--- config.mk ---
export PLATFORM = ihp-sg13g2
export DESIGN_NAME = fc_result_reader
export DESIGN_NICKNAME = d
export VERILOG_FILES = /design/src/rtl/fc_result_reader_pkg.sv /design/src/rtl/fc_result_reader_argmax4.sv /design/src/rtl/fc_result_reader.sv
export SDC_FILE = /design/constraint.sdc
export NUM_CORES = 1
export LEC_CHECK = 0
export BUFFER_PORTS_ARGS = -buffer_cell sg13g2_buf_2
export CAP_MARGIN = 20
export CORE_UTILIZATION = 35
export DETAILED_ROUTE_END_ITERATION = 8
export PLACE_DENSITY_LB_ADDON = 0.08
export SLEW_MARGIN = 20
export SYNTH_ARGS = -nofsm -noshare
export SYNTH_HDL_FRONTEND = slang
export SYNTH_HIERARCHICAL = 1
export SYNTH_SLANG_ARGS = --single-unit
--- constraint.sdc ---
create_clock -name clk -period 8.4 [get_ports clk]
set_input_delay 2.52 -clock clk [delete_from_list [all_inputs] [get_ports clk]]
set_output_delay 2.52 -clock clk [all_outputs]
set_load 0.03 [all_outputs]
--- src/rtl/fc_result_reader_pkg.sv ---
// fc_result_reader_pkg: shared FSM states and SRAM lane ordering for the FC result reader
package fc_result_reader_pkg;
  typedef enum logic [1:0] {IDLE, FETCH, DRAIN, DONE} fc_state_t;
  localparam bit LANE0_MSB = 1'b1;
  function automatic int lane_lsb(input int lane, input int lanes, input int width);
    return (LANE0_MSB ? lanes - 1 - lane : lane) * width;
  endfunction
endpackage

--- src/rtl/fc_result_reader_argmax4.sv ---
// argmax4: folds one word of signed lanes into a running max/index, ties keep the lower index
module argmax4
  import fc_result_reader_pkg::*;
#(
  parameter int DATA_WIDTH = 8,
  parameter int LANES = 4
) (
  input  logic [LANES*DATA_WIDTH-1:0]   word,
  input  logic [LANES-1:0]              lane_valid,
  input  logic [3:0]                    base_idx,
  input  logic signed [DATA_WIDTH-1:0]  in_max,
  input  logic [3:0]                    in_idx,
  output logic signed [DATA_WIDTH-1:0]  out_max,
  output logic [3:0]                    out_idx
);
  always_comb begin
    out_max = in_max;
    out_idx = in_idx;
    for (int l = 0; l < LANES; l++) begin
      if (lane_valid[l] && $signed(word[lane_lsb(l, LANES, DATA_WIDTH) +: DATA_WIDTH]) > out_max) begin
        out_max = $signed(word[lane_lsb(l, LANES, DATA_WIDTH) +: DATA_WIDTH]);
        out_idx = base_idx + 4'(l);
      end
    end
  end
endmodule

--- src/rtl/fc_result_reader.sv ---
// fc_result_reader: scans FC2 scores from SRAM f and hands out the argmax class and score
module fc_result_reader
  import fc_result_reader_pkg::*;
#(
  parameter int DATA_WIDTH = 8,
  parameter int DATA_NUM_PER_SRAM_ADDR = 4,
  parameter int CLASS_NUM = 10,
  parameter int BASE_ADDR = 0
) (
  input  logic                                         clk,
  input  logic                                         srstn,
  input  logic                                         fc2_done,
  output logic [9:0]                                   sram_raddr_f,
  input  logic [DATA_NUM_PER_SRAM_ADDR*DATA_WIDTH-1:0] sram_rdata_f,
  output logic                                         busy,
  output logic                                         result_valid,
  input  logic                                         result_ready,
  output logic [3:0]                                   result_class,
  output logic signed [DATA_WIDTH-1:0]                 result_score
);
  localparam int N = DATA_NUM_PER_SRAM_ADDR;
  localparam int NWORDS = (CLASS_NUM + N - 1) / N;
  localparam logic signed [DATA_WIDTH-1:0] SMIN = {1'b1, {(DATA_WIDTH-1){1'b0}}};
  fc_state_t state, next;
  logic [9:0] cnt, fold_word;
  logic fold;
  logic [N-1:0] lane_valid;
  logic [3:0] base_idx, run_idx, nidx;
  logic signed [DATA_WIDTH-1:0] run_max, nmax;
  always_comb begin
    next = state;
    case (state)
      IDLE:  next = fc2_done ? FETCH : IDLE;
      FETCH: next = (cnt == 10'(NWORDS - 1)) ? DRAIN : FETCH;
      DRAIN: next = DONE;
      DONE:  next = result_ready ? IDLE : DONE;
      default: next = IDLE;
    endcase
  end
  // data arrives a cycle after its address, so each fold consumes the previous word
  always_comb begin
    fold = (state == FETCH && cnt != 10'd0) || state == DRAIN;
    fold_word = (state == DRAIN) ? 10'(NWORDS - 1) : cnt - 10'd1;
    base_idx = 4'(32'(fold_word) * N);
    for (int l = 0; l < N; l++) lane_valid[l] = (32'(fold_word) * N + l) < CLASS_NUM;
  end
  assign sram_raddr_f = 10'(BASE_ADDR) + ((state == FETCH) ? cnt : 10'd0);
  assign busy = state != IDLE;
  assign result_valid = state == DONE;
  argmax4 #(.DATA_WIDTH(DATA_WIDTH), .LANES(N)) u_argmax4 (
    .word(sram_rdata_f), .lane_valid(lane_valid), .base_idx(base_idx),
    .in_max(run_max), .in_idx(run_idx), .out_max(nmax), .out_idx(nidx)
  );
  always_ff @(posedge clk) begin
    if (!srstn) begin
      state <= IDLE;
      cnt <= 10'd0;
      run_max <= SMIN;
      run_idx <= 4'd0;
      result_class <= 4'd0;
      result_score <= '0;
    end else begin
      state <= next;
      cnt <= (state == FETCH) ? cnt + 10'd1 : 10'd0;
      if (state == IDLE && fc2_done) begin
        run_max <= SMIN;
        run_idx <= 4'd0;
      end else if (fold) begin
        run_max <= nmax;
        run_idx <= nidx;
      end
      if (state == DRAIN) begin
        result_class <= nidx;
        result_score <= nmax;
      end
    end
  end
endmodule

# == Word-level counts from Yosys, hierarchy flattened ==
# Cells that the tools add are included.
# op_classes
addsub,8
n_lt_le_gt_ge,8
n_eq_ne,4
n_mux,14
bitwise,1
n_reduce_logical,12
# ops
operator,n
"< comparator 13 x 4 -> 1 bit, second input constant",3
greater-than comparator 8 bit,4
2-to-1 mux 8 bit,4
"adder 12 x 2 -> 13 bit, second input constant",2
2-to-1 mux 10 bit,2
2-to-1 mux 4 bit,4
"adder 12 x 1 -> 13 bit, second input constant",1
"< comparator 12 x 4 -> 1 bit, second input constant",1
"adder 10 x 1 -> 10 bit, second input constant",1
"== test 10 x 2 -> 1 bit, second input constant",1
nonzero test 10 bit,1
"subtractor 10 x 1 -> 10 bit, second input constant",1
"adder 4 x 2 -> 4 bit, second input constant",2
case mux 2 bit (4 select lines),1
logical AND 1 bit,6
"adder 4 x 1 -> 4 bit, second input constant",1
"== test 2 bit, second input constant",2
2-to-1 mux 2 bit,2
"== test 2 x 1 -> 1 bit, second input constant",1
logical NOT 2 bit,1
AND reduction 2 bit,1
nonzero test 2 bit,1
OR reduction 2 bit,1
logical OR 1 bit,1
other kinds (2),2
# word_totals
regBits,36
out_inout_bits,24
word_cells,53

# == Longest topological paths before layout ==
# depth
depth_word,14
mapped_depth,29

# == By module ==
# Netlist, hierarchy kept.
# by_module_without_submodules
mod,instances,cells_per_inst,area_per_inst_um2,seq_area_each_um2
fc_result_reader,1,179,3369.3,1763.6
argmax4,1,288,2982.5,0.0

# == Worst setup path before layout ==
# No wires, ideal clock.
# synth_timing
path_type,in2reg
from,input port sram_rdata_f[27]
to,register result_class[0]
setup_ns,0.117
arrival_ns,5.936
required_time_ns,8.283
setup_slack_ns,2.347
cell_stages,24
path_buffers,4
cell_sequence,xor2_1 or4_1 or4_1 a221oi_1 buf_4 mux2_1 a21o_1 a221oi_1 buf_8 mux2_2 a22oi_1 a21oi_1 a221oi_1 buf_4 mux2_1 o21ai_1 and4_1 o21ai_1 a21o_1 buf_4 a21o_1 a221oi_1 mux2_1 and2_1
# synth_between
elab_chain_len,12
elab_cells_between_ends,15
classes_between,order compare: 4; mux: 7; reduce/logical: 4
# synth_lines
item,line_no,text
"start, declared",fc_result_reader.sv:14,"input logic [DATA_NUM_PER_SRAM_ADDR*DATA_WIDTH-1:0] sram_rdata_f,"
greater-than comparator 8 bit,fc_result_reader_argmax4.sv:20,"if (lane_valid[l] && $signed(word[lane_lsb(l, LANES, DATA_WIDTH) +: DATA_WIDTH]) > out_max) begin"
logical AND 1 bit,fc_result_reader_argmax4.sv:20,
2-to-1 mux 8 bit,fc_result_reader_argmax4.sv:20,
greater-than comparator 8 bit,fc_result_reader_argmax4.sv:20,
logical AND 1 bit,fc_result_reader_argmax4.sv:20,
2-to-1 mux 8 bit,fc_result_reader_argmax4.sv:20,
greater-than comparator 8 bit,fc_result_reader_argmax4.sv:20,
logical AND 1 bit,fc_result_reader_argmax4.sv:20,
2-to-1 mux 8 bit,fc_result_reader_argmax4.sv:20,
greater-than comparator 8 bit,fc_result_reader_argmax4.sv:20,
logical AND 1 bit,fc_result_reader_argmax4.sv:20,
2-to-1 mux 4 bit *,fc_result_reader_argmax4.sv:20,
via nidx[0],fc_result_reader.sv:28,"logic [3:0] base_idx, run_idx, nidx;"
"end signal, assigned",fc_result_reader.sv:73,result_class <= nidx;
"end, declared",fc_result_reader.sv:18,"output logic [3:0] result_class,"
# Mark *: on every way through the listed nets, which the timed path passes. The rest lies on a longest branch.
# A chain may end at the register's enable or synchronous reset.

# == Final worst setup path ==
# Same ends and word-level chain as after synthesis.

==> metrics.txt <==
run status finished, final reports clean; gr busiest metal Metal2; #FFs+latches synth 36; initial antenna violation count 0; total CTS buffers 9; CP required approximately 8.5 ns; DP Area 0.00706 mm2; crit path capture type flop; max_slew headroom between 70% and 80%; Metal4 Usage GRT 0%; DR DRC count 0; Metal4 wire len 348 um; first-pass GRT wire length 22400 um; crit start category input pin; Initial Utilization 35.7%; LEAKAGE 677 nW; Synth Instances roughly 470; final clock skew 0.00553 ns; Netlist cell types 37; Taps Inserted 0; class of the worst hold path flop to flop; Initial DRT Pass Iterations 4; syn avg cell area 13.6 um2; largest net degree at the start of global routing 10; Max-cap violations 0; final setup fails 0; Die Area 0.0288 mm2; Worst Slack Setup Final 1.13 ns; drt initial violations 205; final cell area excluding filler cells between 0.007 and 0.008 mm2; Placed Cells ~570; Max Slew Vio Count 0; Die Y 170 um; max-fanout violation count 0; number of port buffers 59; clock slew seen by the registers of the worst setup and hold paths 0.04 ns; RSZ-0062 raised after global routing false; GP Congestion 0.503; Place WS 0.901 ns; Yosys warning count 4; fillers 1187; Setup Crit Path Kind input pin to flop; nets 614; clock sink count 36; clock latency on the worst-skew pair 0.23 ns; CP max FO 8; vias in the first global route 3470; Row Count 35; Slew @ Worst Pin 0.570 ns; diode count 0; Power Dens Cells 58.5 mW/mm2; post-synthesis sequential area ratio approximately 28%; setup TNS 0 ns; GR Util All Layers a little under 7%; Hold Fails Final Rpt 0; grt ovf 0; worst vdd ir 0.657 mV; Cell Area, Synth roughly 0.0064 mm2; share of cells above drive strength 1 13.8%; post-layout min period ~7.3 ns; Vias/cell around 5.8; H-Tree Level Count 3; hold buffer count at cts 0; CTS tree built; Die Wd 170 um; postcts setup bufs 0; Routed WL 14000 um; Core ar. around 0.018 mm2; Metal3 GRT Util 11.2%; Final ANT Viol Nets 0; count of non-filler cells in the finished layout 580; PostCTS Resize Cnt 0; post-detailed-route wirelength per cell 24.2 um; root buffer cell buf_4; CTS Buffer Depth 2; Area growth, synth to finish 13.6%; Metal2 usage in global routing between 15 and 20%; # IOs 60; worst path arrival time 7.38 ns; DP HPWL about 11000 um; via count ~3.4k; Metal3 Routed Length 6520 um; final worst path period share a little under 90%; max frequency 138 MHz; WL Metal2 7140 um
## area by class of cell
class	instances	area (um2)	share of cell area (%)
clock buffers	9	131	1.81
flip-flops and latches	36	1760	24.4
repair buffers	79	680	9.43
clock inverters	4	21.8	0.302
inverters	37	203	2.82
multi-input cells	371	4100	56.8
tie cells	44	319	4.43
## flip-flops by register name, summed over array words and instances (netlist names)
| signal | count |
|---|---|
| result_score | 8 |
| result_class | 4 |
| cnt | 10 |
| run_idx | 4 |
| run_max | 8 |
| state | 2 |
## metrics by stage
stage	util, %	hold slack, ns	total power [W]
2_1_floorplan	-	0.327	0.000316
3_3_place_gp	39.7	0.352	0.000340
3_5_place_dp	39.7	0.352	0.000341
4_1_cts	40.6	0.363	0.000426
5_1_grt	40.6	0.395	0.000446
6_report	40.6	0.359	0.000422
## cell usage after synthesis (all sizes together)
library cell	count	share of area, %
a21oi	22	3.1
o21ai	27	3.9
inv	37	3.2
nand3b	3	0.60
or3	2	0.40
mux2	55	16
a21o	9	1.8
or4	2	0.46
nor2b	17	2.4
dfrbpq	36	28
and2	54	7.7
tielo	1	0.11
nand4	8	1.4
nor4	6	1.5
nor2	38	4.4
xnor2	9	2.1
a221oi	13	3.0
nand2	31	3.6
and4	2	0.49
nand3	10	1.4
tiehi	1	0.11
or2	4	0.57
buf	21	4.3
nand2b	32	4.7
a22oi	11	1.9
nor3	4	0.57
xor2	12	2.7
## report_power, final
| part | internal (W) | switching [W] |
|---|---|---|
| Sequential | 0.000233 | 0.00000165 |
| Combinational | 0.0000457 | 0.0000576 |
| Clock | 0.0000407 | 0.0000424 |
| Total | 0.000319 | 0.000102 |
## per-layer routing
metal   vias up  share of wire (%)
Metal1     1797                  -
Metal3       74                 46
Metal5        -               0.14
Metal4        2                2.5
Metal2     1503                 51
## worst max-delay path, cell delays in order
cell,delay (ns)
buf_2,0.10
xor2_1,0.11
or4_1,0.24
or4_1,0.22
a221oi_1,0.37
buf_1,0.27
mux2_1,0.20
a21o_1,0.11
a221oi_1,0.46
buf_1,0.28
nand4_1,0.15
nand3_1,0.08
a21oi_1,0.07
a221oi_1,0.47
buf_1,0.28
mux2_1,0.23
o21ai_1,0.10
and4_1,0.18
o21ai_1,0.07
a21o_1,0.18
buf_1,0.17
a221oi_1,0.26
mux2_1,0.16
and2_1,0.08
## layout by cell type, fill, tap and decap left out, drive strengths merged, types with 8 or more instances in the layout
cell / instances
tielo: 8
nand2b: 32
a21o: 9
and2: 54
o21ai: 27
a22oi: 11
a21oi: 22
nor2: 38
tiehi: 36
nand2: 31
mux2: 55
nand4: 8
xnor2: 9
nor2b: 17
buf: 88
xor2: 12
nand3: 10
inv: 41
dfrbpq: 36
a221oi: 13
## kinds of logic (layout without fill, tap and decap cells)
logic type,Yosys count,in the layout,share of synthesized area [%]
buffers and inverters,58,129,7.51
xor gates and xnor gates,21,21,4.80
other,2,44,0.229
DFF,36,36,27.8
muxes,55,55,15.8
AOI/OAI and AO/OA,82,82,13.6
and+or+nand+nor,213,213,30.2
## worst paths after layout
| check | startpoint | endpoint | slack, ns | cells after the start |
|---|---|---|---|---|
| min | cnt[9] | cnt[9] | 0.36 | 2 |
| max | sram_rdata_f[27] | result_class[0] | 1.13 | 24 |
| min reg2reg | cnt[9] | cnt[9] | 0.36 | 2 |
| max reg2reg | run_max[3] | result_class[0] | 3.24 | 23 |
No activity file was read; power rests on OpenSTA's default activity.
